$ cat config.mk
export PLATFORM = ihp-sg13g2
export DESIGN_NAME = regfile_arbiter
export DESIGN_NICKNAME = d
export VERILOG_FILES = /design/src/rtl/regfile_arbiter.sv
export SDC_FILE = /design/constraint.sdc
export NUM_CORES = 1
export LEC_CHECK = 0
export ABC_AREA = 1
export BUFFER_PORTS_ARGS = -buffer_cell sg13g2_buf_2
export CAP_MARGIN = 40
export CORE_UTILIZATION = 41
export CTS_BUF_LIST = sg13g2_buf_8
export CTS_CLUSTER_SIZE = 8
export DETAILED_ROUTE_END_ITERATION = 8
export PLACE_DENSITY = 0.95
export SLEW_MARGIN = 40
export SYNTH_ARGS = -nofsm -noshare
export SYNTH_HDL_FRONTEND = slang
export SYNTH_SLANG_ARGS = --single-unit
$ cat constraint.sdc
create_clock -name clk_in -period 2.5 [get_ports clk_in]
set_clock_uncertainty 0.2 [all_clocks]
set_input_delay 0 -clock clk_in [delete_from_list [all_inputs] [get_ports clk_in]]
set_output_delay 0 -clock clk_in [all_outputs]
set_load 0.005 [all_outputs]
$ cat src/rtl/regfile_arbiter.sv
// regfile_arbiter
// Round-robin arbiter sharing the single query/modify port of the 32-entry,
// 64-bit architectural register file among NUM_REQ requesters (issue-stage
// operand lookups and commit write-back). One requester is granted per cycle;
// read data comes back one cycle later in a registered response.
//
// Ports:
//   clk_in             clock, all state on rising edge
//   rst_in             asynchronous active-high reset
//   rdy_in             global enable, low pauses arbitration
//   req_valid          per-requester request
//   req_write          per-requester 1 = modify, 0 = query
//   req_index          packed register indices, requester i at [5i+4:5i]
//   req_wdata          packed write data, requester i at [64i+63:64i]
//   req_grant          one-hot combinational grant
//   resp_valid         one-hot registered completion pulse
//   resp_data          read data for the requester flagged in resp_valid
//   rf_query_or_modify register file op: 0 query, 1 modify
//   rf_reg_index       register file index
//   rf_modify_value    register file write value
//   rf_query_value     register file combinational read data

module regfile_arbiter #(
  parameter int NUM_REQ  = 3,
  parameter int REG_SIZE = 32
) (
  input  logic                          clk_in,
  input  logic                          rst_in,
  input  logic                          rdy_in,
  input  logic [NUM_REQ-1:0]            req_valid,
  input  logic [NUM_REQ-1:0]            req_write,
  input  logic [$clog2(REG_SIZE)*NUM_REQ-1:0] req_index,
  input  logic [64*NUM_REQ-1:0]         req_wdata,
  output logic [NUM_REQ-1:0]            req_grant,
  output logic [NUM_REQ-1:0]            resp_valid,
  output logic [63:0]                   resp_data,
  output logic                          rf_query_or_modify,
  output logic [$clog2(REG_SIZE)-1:0]   rf_reg_index,
  output logic [63:0]                   rf_modify_value,
  input  logic [63:0]                   rf_query_value
);

  localparam int IDX_W = $clog2(REG_SIZE);
  localparam int PTR_W = (NUM_REQ > 1) ? $clog2(NUM_REQ) : 1;

  logic [PTR_W-1:0]   ptr_q, ptr_d;
  logic [NUM_REQ-1:0] respValid_q, respValid_d;
  logic [63:0]        respData_q, respData_d;

  logic               grantFound;
  logic [PTR_W-1:0]   winIdx;
  logic [NUM_REQ-1:0] grantVec;
  logic               winWrite;
  logic [IDX_W-1:0]   winIndex;
  logic [63:0]        winData;

  // Round-robin search: first look at requesters at or above the pointer,
  // then wrap around to the lowest requester. Reset and pause suppress any
  // grant so nothing reaches the register file in those cycles.
  always_comb begin
    grantFound = 1'b0;
    winIdx     = '0;
    if (rdy_in && !rst_in) begin
      for (int i = 0; i < NUM_REQ; i++) begin
        if (!grantFound && req_valid[i] && (i >= int'(ptr_q))) begin
          grantFound = 1'b1;
          winIdx     = PTR_W'(i);
        end
      end
      for (int i = 0; i < NUM_REQ; i++) begin
        if (!grantFound && req_valid[i]) begin
          grantFound = 1'b1;
          winIdx     = PTR_W'(i);
        end
      end
    end
  end

  // Select the winner's fields; everything stays zero when nobody wins.
  always_comb begin
    grantVec = '0;
    winWrite = 1'b0;
    winIndex = '0;
    winData  = '0;
    for (int i = 0; i < NUM_REQ; i++) begin
      if (grantFound && (winIdx == PTR_W'(i))) begin
        grantVec[i] = 1'b1;
        winWrite    = req_write[i];
        winIndex    = req_index[i*IDX_W +: IDX_W];
        winData     = req_wdata[i*64 +: 64];
      end
    end
  end

  // Next-state: pointer moves just past the winner; the response captures
  // register-file data for reads (x0 always reads as zero) and zero for writes.
  always_comb begin
    ptr_d       = ptr_q;
    respValid_d = grantVec;
    respData_d  = respData_q;
    if (grantFound) begin
      if (int'(winIdx) == NUM_REQ - 1) begin
        ptr_d = '0;
      end else begin
        ptr_d = winIdx + 1'b1;
      end
      if (winWrite || (winIndex == '0)) begin
        respData_d = '0;
      end else begin
        respData_d = rf_query_value;
      end
    end
  end

  always_ff @(posedge clk_in or posedge rst_in) begin
    if (rst_in) begin
      ptr_q       <= '0;
      respValid_q <= '0;
      respData_q  <= '0;
    end else begin
      ptr_q       <= ptr_d;
      respValid_q <= respValid_d;
      respData_q  <= respData_d;
    end
  end

  // Writes to x0 are acknowledged but never reach the register file.
  assign rf_query_or_modify = grantFound && winWrite && (winIndex != '0);
  assign rf_reg_index       = winIndex;
  assign rf_modify_value    = winData;
  assign req_grant          = grantVec;
  assign resp_valid         = respValid_q;
  assign resp_data          = respData_q;

endmodule
==> results.sh, run 1 <==
export IMPL_yosys_most_used_dff="dfrbpq_1"
export IMPL_synth_seq_cells=69
export IMPL_syn_inst=568
export IMPL_wirelength_um=37360
export IMPL_pin_count=420
export IMPL_grt_pass1_wl_um=51990
export IMPL_grt_overflow_total=0
export IMPL_taps=0
export IMPL_fin_setup_tns_ns=0
export IMPL_status="finished with violations"
export IMPL_wl_per_cell_um=33.41
export IMPL_yosys_top_cells_area="dfrbpq_1 45%, nand2_1 14%, a22oi_1 9.3%, nand3_1 8.7%, o21ai_1 7.9%"
export IMPL_peakVddDrop_mv=3.991
export IMPL_fillers=748
export IMPL_timing_fmax_mhz=434.9
export IMPL_finalCritPeriodShare_pct=91.99
export IMPL_synthTopCellsByCount="145 x nand2_1, 74 x inv_1, 73 x nand3_1"
export IMPL_cts_sinks=69
export IMPL_antenna_found_initial=0
export IMPL_viasPerCell=5.964
export IMPL_die_area_um2=29220
export IMPL_worst_slew_pin_slew_ns=0.3579
export IMPL_criticalPathCategory="input pin to output port"
export IMPL_critPathMaxFanout=8
export IMPL_power_switching_uw=1033
export IMPL_diodes=0
export IMPL_drv_fanout=1
export IMPL_initial_core_util_pct=42.30
export IMPL_h_tree_depth=4
export IMPL_yosysUniqueCellTypes=20
export IMPL_clk_path_buf_depth=2
export IMPL_rows=35
export IMPL_slew_headroom_pct=85.73
export IMPL_synth_most_common_cell="nand2_1"
export IMPL_ys_seq_area_share_pct=44.64
export IMPL_syn_area_um2=7575
export IMPL_arrival_ns=2.10
export IMPL_maxSlewViolCount=0
export IMPL_core_um2=17910
export IMPL_fp_dieH_um=170.9
export IMPL_cp_data_required_time_ns=2.30
export IMPL_vias=6668
export IMPL_clkLatencyLatePin_ns=0.22
export IMPL_drive_above_1_share_pct=40.43
export IMPL_syn_nets=848
export IMPL_min_delay_path_class="input pin to output port"
export IMPL_synth_top_area_share_pct=44.64
export IMPL_grt_max_degree=17
export IMPL_power_per_cell_area_nw_per_um2=300.0
export IMPL_dpl_hpwl_um=27680
export IMPL_root_buffer="buf_8"
export IMPL_pwr_share_comb_pct=27.4
export IMPL_die_w_um=170.9
export IMPL_fin_nets=1389
export IMPL_internal_power_uw=2888
export IMPL_fin_crit_ns=2.300
export IMPL_ant_nets=0
export IMPL_hold_violations=0
export IMPL_grt_pass1_vias=6292
export IMPL_swShare_pct=26.35
export IMPL_grt_usage_pct=16.70
export IMPL_pwr_share_seq_pct=50.5
export IMPL_synth_top_cell_by_area="dfrbpq_1"
export IMPL_placedInstanceArea_um2=11430
export IMPL_p_clk_share_pct=22.1
export IMPL_rsz0062_at_grt="false"
export IMPL_cts_tree="built"
export IMPL_drc=0
export IMPL_cp_end_kind="output port"
export IMPL_setup_violations=0
export IMPL_drt_iter0_markers=489
export IMPL_area_delta_synth_final_pct=72.58
export IMPL_yosysWarnings=1
export IMPL_cap_violations=0
export IMPL_first_pass_iters=4
export IMPL_cp_start_kind="input pin"
export IMPL_numCtsBuffers=17
export IMPL_final_area_um2=13070
export IMPL_violations="fanout limit"
export IMPL_port_buffers=419
export IMPL_p_leak_uw=0.4382
export IMPL_avgSynthCellArea_um2=13.34
export IMPL_gp_congestion=0.8125
placed cells by master (no fill, tap or decap):
| cell | instances |
|---|---|
| a21oi_1 | 2 |
| a21oi_2 | 1 |
| a221oi_1 | 1 |
| a22oi_1 | 65 |
| and2_1 | 1 |
| buf_1 | 77 |
| buf_2 | 419 |
| buf_8 | 17 |
| dfrbpq_1 | 69 |
| dlygate4sd3_1 | 71 |
| inv_1 | 85 |
| inv_2 | 6 |
| nand2_1 | 145 |
| nand2_2 | 6 |
| nand3_1 | 73 |
| nor2_1 | 6 |
| nor2_2 | 2 |
| nor2b_1 | 2 |
| nor2b_2 | 1 |
| nor3_1 | 3 |
| o21ai_1 | 66 |
worst max-delay path, stage by stage:
cell and delay (ns):
dlygate4sd3_1 0.35, buf_2 0.09, nor3_1 0.04, dlygate4sd3_1 0.38
nor2_2 0.08, nand3_1 0.16, inv_2 0.07, nand2_2 0.12
buf_1 0.17, buf_1 0.19, buf_1 0.19, o21ai_1 0.13
buf_2 0.11
cells by family after synthesis:
family	after synthesis	share of synthesized area [%]
AND/OR/NAND/NOR	239	25.25
AO/OA/AOI/OAI	135	17.77
buffers and inverters	125	12.34
flip-flops	69	44.64
sequential cells by signal (all words and copies together), names as in the netlist:
register,flops
resp_valid,3
resp_data,64
ptr_q,2
layer usage:
layer / vias up / GRT usage [%] / wire [um]
Metal5: - / 0.08629 / 140
Metal4: 12 / 2.891 / 4090
Metal3: 518 / 23.81 / 15280
Metal2: 3104 / 42.39 / 17850
Metal1: 3034 / - / -
final cells by class:
cell class                      count  area, um2  share of cell area (%)
Timing Repair Buffer              567       5519                   42.22
Clock inverter                     11      59.88                  0.4580
Clock buffer                       17      401.0                   3.067
Sequential cell                    69       3380                   25.86
Inverter                           80      446.3                   3.414
Multi-Input combinational cell    374       3266                   24.98
power by group through the flow:
| stage | Clock, uW | Sequential, uW | Combinational [uW] |
|---|---|---|---|
| after floorplan | 0 | 1950 | 406 |
| after global placement | 0 | 1960 | 903 |
| after detailed placement | 0 | 1970 | 933 |
| after CTS | 833 | 1960 | 1020 |
| after global routing | 904 | 1990 | 1160 |
| final | 867 | 1980 | 1080 |
final timing paths:
check	cells past startpoint	from	slack [ns]	end
worst max-delay path	13	req_valid[2]	0.20	rf_modify_value[32]
worst min-delay path	4	req_wdata[182]	0.02	rf_modify_value[54]
worst max register to register	10	ptr_q[1]	0.39	resp_data[37]
worst min register to register	2	resp_data[24]	0.09	resp_data[24]
max in group asynchronous	6	rst_in	1.02	resp_data[25]
min in group asynchronous	3	rst_in	0.26	resp_data[52]
stage by stage:
| step | cells | hold WS (ns) | setup slack (ns) | power [uW] | util (%) |
|---|---|---|---|---|---|
| floorplan | 568 | -0.1143 | 0.6603 | 2357 | - |
| global placement | 1017 | -0.03063 | 0.5145 | 2859 | 63.84 |
| detailed placement | 1017 | -0.02882 | 0.3977 | 2898 | 63.84 |
| CTS | 1116 | 0.01614 | 0.1906 | 3814 | 72.89 |
| global route | 1118 | 0.02407 | 0.007885 | 4059 | 73.00 |
| finish | 1118 | 0.02077 | 0.2004 | 3922 | 73.00 |
timing repair:
action                                  CTS  global route
hold endpoints to repair                 70             0
resized for setup                         0             1
endpoints found under the setup margin    0            13
hold buffers                             71             0
setup buffers                             0             2
No activity file was read; power rests on OpenSTA's default activity.
==> run 2: changes to the inputs <==
Settings changed: PLACE_DENSITY 0.95 to not set, PLACE_DENSITY_LB_ADDON set to 0.12.
==> run 2 against run 1 <==
Net effect: sequential cell count unchanged; largest cell class unchanged; via count decreased by 5.8%; non-clock buffer count decreased by 3; sequential share of layout area about the same; final cell count decreased by 0.27%; the flow finishes with violations (hold timing, fanout limit); first-iteration DRC count decreased by 15%; critical path type unchanged; maximum frequency increased by 0.65%; sequential power about the same; power decreased by 2.8%; worst hold slack got worse by 0.030 ns; clock power decreased by 4.8%.
==> results.sh, run 2 (synthesis results as in run 1) <==
export IMPL_initial_core_util_pct=42.30
export IMPL_dpl_worst_slack_ns=0.3975
export IMPL_dpl_hpwl_um=28200
export IMPL_rows=35
export IMPL_slew_headroom_pct=90.45
export IMPL_cp_end_kind="output port"
export IMPL_fillers=858
export IMPL_ant_nets=0
export IMPL_grt_usage_pct=15.08
export IMPL_grt_overflow_total=0
export IMPL_core_um2=17910
export IMPL_viasPerCell=5.630
export IMPL_grt_max_degree=17
export IMPL_cts_sinks=69
export IMPL_clk_transition_reported_paths_ns=0.03
export IMPL_port_buffers=419
export IMPL_cts_tree="built"
export IMPL_pin_count=420
export IMPL_antenna_found_initial=0
export IMPL_peakVddDrop_mv=4.331
export IMPL_fin_ws_ns=0.2152
export IMPL_fin_setup_tns_ns=0
export IMPL_die_w_um=170.9
export IMPL_setup_violations=0
export IMPL_pwr_share_seq_pct=51.5
export IMPL_cp_start_kind="input pin"
export IMPL_worst_slew_pin_slew_ns=0.2395
export IMPL_drv_fanout=1
export IMPL_cap_violations=0
export IMPL_finalCritPeriodShare_pct=91.39
export IMPL_taps=0
export IMPL_fin_nets=1386
export IMPL_utilization_pct=73.05
export IMPL_clk_path_buf_depth=2
export IMPL_vias=6278
export IMPL_timing_fmax_mhz=437.7
export IMPL_wl_metal3_um=14960
export IMPL_largest_register_ffs=64
export IMPL_critPathMaxFanout=8
export IMPL_swShare_pct=23.99
export IMPL_multi_input_area_um2=3266
export IMPL_violations="hold timing, fanout limit"
export IMPL_die_area_um2=29220
export IMPL_final_cell_mix="421 x buf_2, 145 x nand2_1, 85 x inv_1, 74 x dlygate4sd3_1, 73 x nand3_1"
export IMPL_rsz0062_at_grt="false"
export IMPL_seq_area_um2=3380
export IMPL_numCtsBuffers=17
export IMPL_internal_power_uw=2896
export IMPL_status="finished with violations"
export IMPL_pwr_share_comb_pct=26.8
export IMPL_dp_cells=1012
export IMPL_grt_pass1_vias=6323
export IMPL_power_switching_uw=914.3
export IMPL_power_per_cell_area_nw_per_um2=291.3
export IMPL_area_delta_synth_final_pct=72.69
export IMPL_hold_violations=2
export IMPL_drc=0
export IMPL_min_delay_path_class="input pin to register"
export IMPL_root_buffer="buf_8"
export IMPL_drt_iter0_markers=416
export IMPL_final_common_cell="buf_2"
export IMPL_gp_congestion=0.7593
export IMPL_arrival_ns=2.08
export IMPL_p_total_uw=3811
export IMPL_holdWs_ns=-0.008863
export IMPL_p_clk_share_pct=21.7
export IMPL_grt_pass1_wl_um=47760
export IMPL_diodes=0
export IMPL_cp_data_required_time_ns=2.30
export IMPL_wl_metal4_um=2399
export IMPL_wirelength_um=33840
export IMPL_h_tree_depth=4
export IMPL_criticalPathCategory="input pin to output port"
export IMPL_clkLatencyLatePin_ns=0.22
export IMPL_first_pass_iters=4
export IMPL_drive_above_1_share_pct=40.72
export IMPL_fin_crit_ns=2.285
export IMPL_maxSlewViolCount=0
export IMPL_wl_metal2_um=15930
export IMPL_p_leak_uw=0.4171
export IMPL_finalNonFillerCells=1115
export IMPL_fp_dieH_um=170.9
export IMPL_wl_per_cell_um=30.35
export IMPL_r2r_setup_slack_ns=0.34
[run 2: through the flow]
stage	hold slack (ns)	instance area [um2]
3_5_place_dp	-0.02907	11400
6_report	-0.008863	13080
3_3_place_gp	-0.03204	11400
2_1_floorplan	-0.1143	7575
4_1_cts	0.004185	13050
5_1_grt	0.02936	13080
[run 2: timing repair]
item | 4_1_cts | 5_1_grt
resized for setup | 0 | 2
endpoints found under the hold margin | 70 | 1
setup buffers | 0 | 1
hold buffers | 73 | 1
setup endpoints to repair | 0 | 8
[run 2: power by group through the flow]
stage               registers [uW]  logic, uW  clock network (uW)
floorplan                     1950        406                   0
global placement              1970        902                   0
detailed placement            1970        923                   0
CTS                           1960       1010                 839
global route                  1980       1120                 885
finish                        1960       1020                 825
[run 2: final timing paths]
kind | start | end | depth (start not counted)
min in group asynchronous | rst_in | ptr_q[0] | 3
worst max-delay path | req_valid[1] | rf_modify_value[31] | 16
worst min-delay path | req_write[2] | resp_data[14] | 5
worst max register to register | ptr_q[1] | resp_data[28] | 14
worst min register to register | resp_data[11] | resp_data[11] | 2
max in group asynchronous | rst_in | resp_data[50] | 7
[run 2: final cells by class]
class                   instances  share of cell area [%]
repair buffers                564                   42.26
inverters                      80                   3.412
clock inverters                11                  0.4577
flip-flops and latches         69                   25.84
multi-input cells             374                   24.97
clock buffers                  17                   3.065
[run 2: worst max-delay path, stage by stage]
cell           delay, ns
dlygate4sd3_1       0.37
buf_2               0.09
inv_2               0.04
nor2_1              0.05
nor2_1              0.08
nand2_1             0.09
nand2_1             0.10
nand2_2             0.07
nand2_2             0.10
buf_1               0.18
buf_1               0.18
buf_2               0.17
buf_1               0.17
buf_1               0.21
o21ai_1             0.10
buf_2               0.09
[run 2: layer usage]
metal,global-route usage [%],part of all wire (%),up-vias
Metal4,1.375,7.1,28
Metal3,23.47,44,279
Metal1,-,-,3028
Metal2,36.00,47,2943
Metal5,0.8136,1.6,-
==> run 3: changes to the inputs <==
Settings changed: CORE_UTILIZATION 41 to 37.
Clock period 2.5 ns to 2.1 ns, I/O delays scaled along.
==> run 3 against run 2 <==
Net effect: the run still ends with hold timing, fanout limit unresolved; clock-buffer cell count stayed put; critical endpoint is now rf_modify_value[20]; design area is 0.18% lower; worst hold slack better by 0.0057 ns; final cell count hardly changed; largest cell class unchanged; sequential cell count stayed put; worst setup slack worse by 0.059 ns; sequential share of layout area hardly changed; first-iteration DRC count is 24% lower; routed wire length is 0.69% lower.
==> results.sh, run 3 (synthesis results as in run 1) <==
export IMPL_status="finished with violations"
export IMPL_violations="hold timing, fanout limit"
export IMPL_criticalPathCategory="register to output port"
export IMPL_clk_transition_reported_paths_ns=0.03
export IMPL_wirelength_um=33610
export IMPL_crit_top_cell="buf_2"
export IMPL_whs_path_depth=5
export IMPL_power_per_cell_area_nw_per_um2=346.4
export IMPL_vias=6046
export IMPL_grt_max_degree=17
export IMPL_hold_violations=1
export IMPL_die_w_um=178.1
export IMPL_cts_sinks=69
export IMPL_viasPerCell=5.418
export IMPL_wl_per_cell_um=30.12
export IMPL_port_buffers=419
export IMPL_min_delay_path_class="input pin to register"
export IMPL_clkLatencyLatePin_ns=0.22
export IMPL_multi_input_area_um2=3266
export IMPL_dpl_hpwl_um=27750
export IMPL_finalCritPeriodShare_pct=92.55
export IMPL_core_um2=19940
export IMPL_numCtsBuffers=17
export IMPL_largest_register_ffs=64
export IMPL_diodes=0
export IMPL_taps=0
export IMPL_setup_violations=0
export IMPL_p_leak_uw=0.5357
export IMPL_cap_violations=0
export IMPL_holdWs_ns=-0.003125
export IMPL_peakVddDrop_mv=12.53
export IMPL_dpl_worst_slack_ns=0.2053
export IMPL_fp_dieH_um=178.1
export IMPL_h_tree_depth=4
export IMPL_cts_tree="built"
export IMPL_area_delta_synth_final_pct=72.38
export IMPL_die_area_um2=31710
export IMPL_drt_iter0_markers=315
export IMPL_slew_headroom_pct=90.75
export IMPL_arrival_ns=1.74
export IMPL_fin_crit_ns=1.944
export IMPL_grt_pass1_vias=6115
export IMPL_reg2reg_depth=11
export IMPL_cp_depth=12
export IMPL_root_buffer="buf_8"
export IMPL_cp_num_buf_inv=6
export IMPL_fin_ws_ns=0.1564
export IMPL_maxSlewViolCount=0
export IMPL_drive_above_1_share_pct=41.40
export IMPL_cp_end_kind="output port"
export IMPL_rows=37
export IMPL_cp_top_family="buffers and inverters"
export IMPL_clk_path_buf_depth=2
export IMPL_final_common_cell="buf_2"
export IMPL_final_cell_mix="429 x buf_2, 145 x nand2_1, 85 x inv_1, 73 x nand3_1"
export IMPL_first_pass_iters=4
export IMPL_antenna_found_initial=0
export IMPL_cp_slowest_cell="dfrbpq_1"
export IMPL_drc=0
export IMPL_pin_count=420
export IMPL_ant_nets=0
export IMPL_grt_overflow_total=0
export IMPL_worstPathCellList="inv_2 > nand3_1 > nand2_1 > nand2_1 > nand2_2 > nand2_2 > buf_1 > buf_2 > buf_2 > buf_2 > o21ai_1 > buf_2"
export IMPL_grt_usage_pct=13.69
export IMPL_worst_slew_pin_slew_ns=0.2319
export IMPL_dp_cells=1017
export IMPL_seq_area_um2=3380
export IMPL_gp_congestion=0.7945
export IMPL_r2r_setup_slack_ns=0.26
export IMPL_drv_fanout=1
export IMPL_timing_fmax_mhz=514.5
export IMPL_critPathMaxFanout=8
export IMPL_cp_data_required_time_ns=1.90
export IMPL_cp_start_kind="register"
export IMPL_initial_core_util_pct=37.99
export IMPL_fillers=1076
export IMPL_finalNonFillerCells=1116
export IMPL_slowest_delay_ns=0.20
export IMPL_grt_pass1_wl_um=46690
export IMPL_fin_nets=1387
run 3: layout make-up:
cell class                 instances  area share (%)
inverter                          80           3.418
sequential                        69           25.89
timing repair buffer             565           42.16
clock buffer                      17           3.071
clock inverter                    11          0.4585
multi-input combinational        374           25.01
run 3: worst min-delay path, cell delays in order:
cell and delay, ns:
buf_2 0.05, a221oi_1 0.08, buf_1 0.14, nand3_1 0.08, nand2_1 0.04
run 3: power by group:
| part | switching [uW] | internal [uW] |
|---|---|---|
| clock | 389 | 604 |
| sequential | 113 | 2210 |
| combinational | 580 | 631 |
run 3: per-layer routing:
metal,track usage (%),vias up,wire length [um]
Metal1,-,3032,-
Metal4,0.6282,10,1806
Metal5,0.5087,-,325
Metal3,22.77,223,15500
Metal2,31.72,2781,15980
run 3: timing repair:
action                                  4_1_cts  5_1_grt
resized for setup                             0        8
hold buffers                                 69        0
setup buffers                                 0        2
hold endpoints to repair                     66        0
endpoints found under the setup margin        0       40
run 3: metrics by stage:
stage | area, um2 | utilization, % | total power (uW) | setup TNS (ns)
final | 13060 | 65.49 | 4523 | 0
after global routing | 13060 | 65.49 | 4737 | -0.007759
after CTS | 13020 | 65.32 | 4528 | 0
after detailed placement | 11440 | 57.36 | 3444 | 0
after global placement | 11440 | 57.36 | 3432 | 0
after floorplan | 7575 | - | 2807 | 0
run 3: worst paths after layout:
| path | startpoint | end |
|---|---|---|
| setup reg to reg | ptr_q[1] | resp_data[39] |
| hold / removal | req_write[1] | resp_data[45] |
| min in group asynchronous | rst_in | resp_data[10] |
| max in group asynchronous | rst_in | resp_data[2] |
| setup / recovery | ptr_q[1] | rf_modify_value[20] |
| hold reg to reg | resp_data[21] | resp_data[21] |
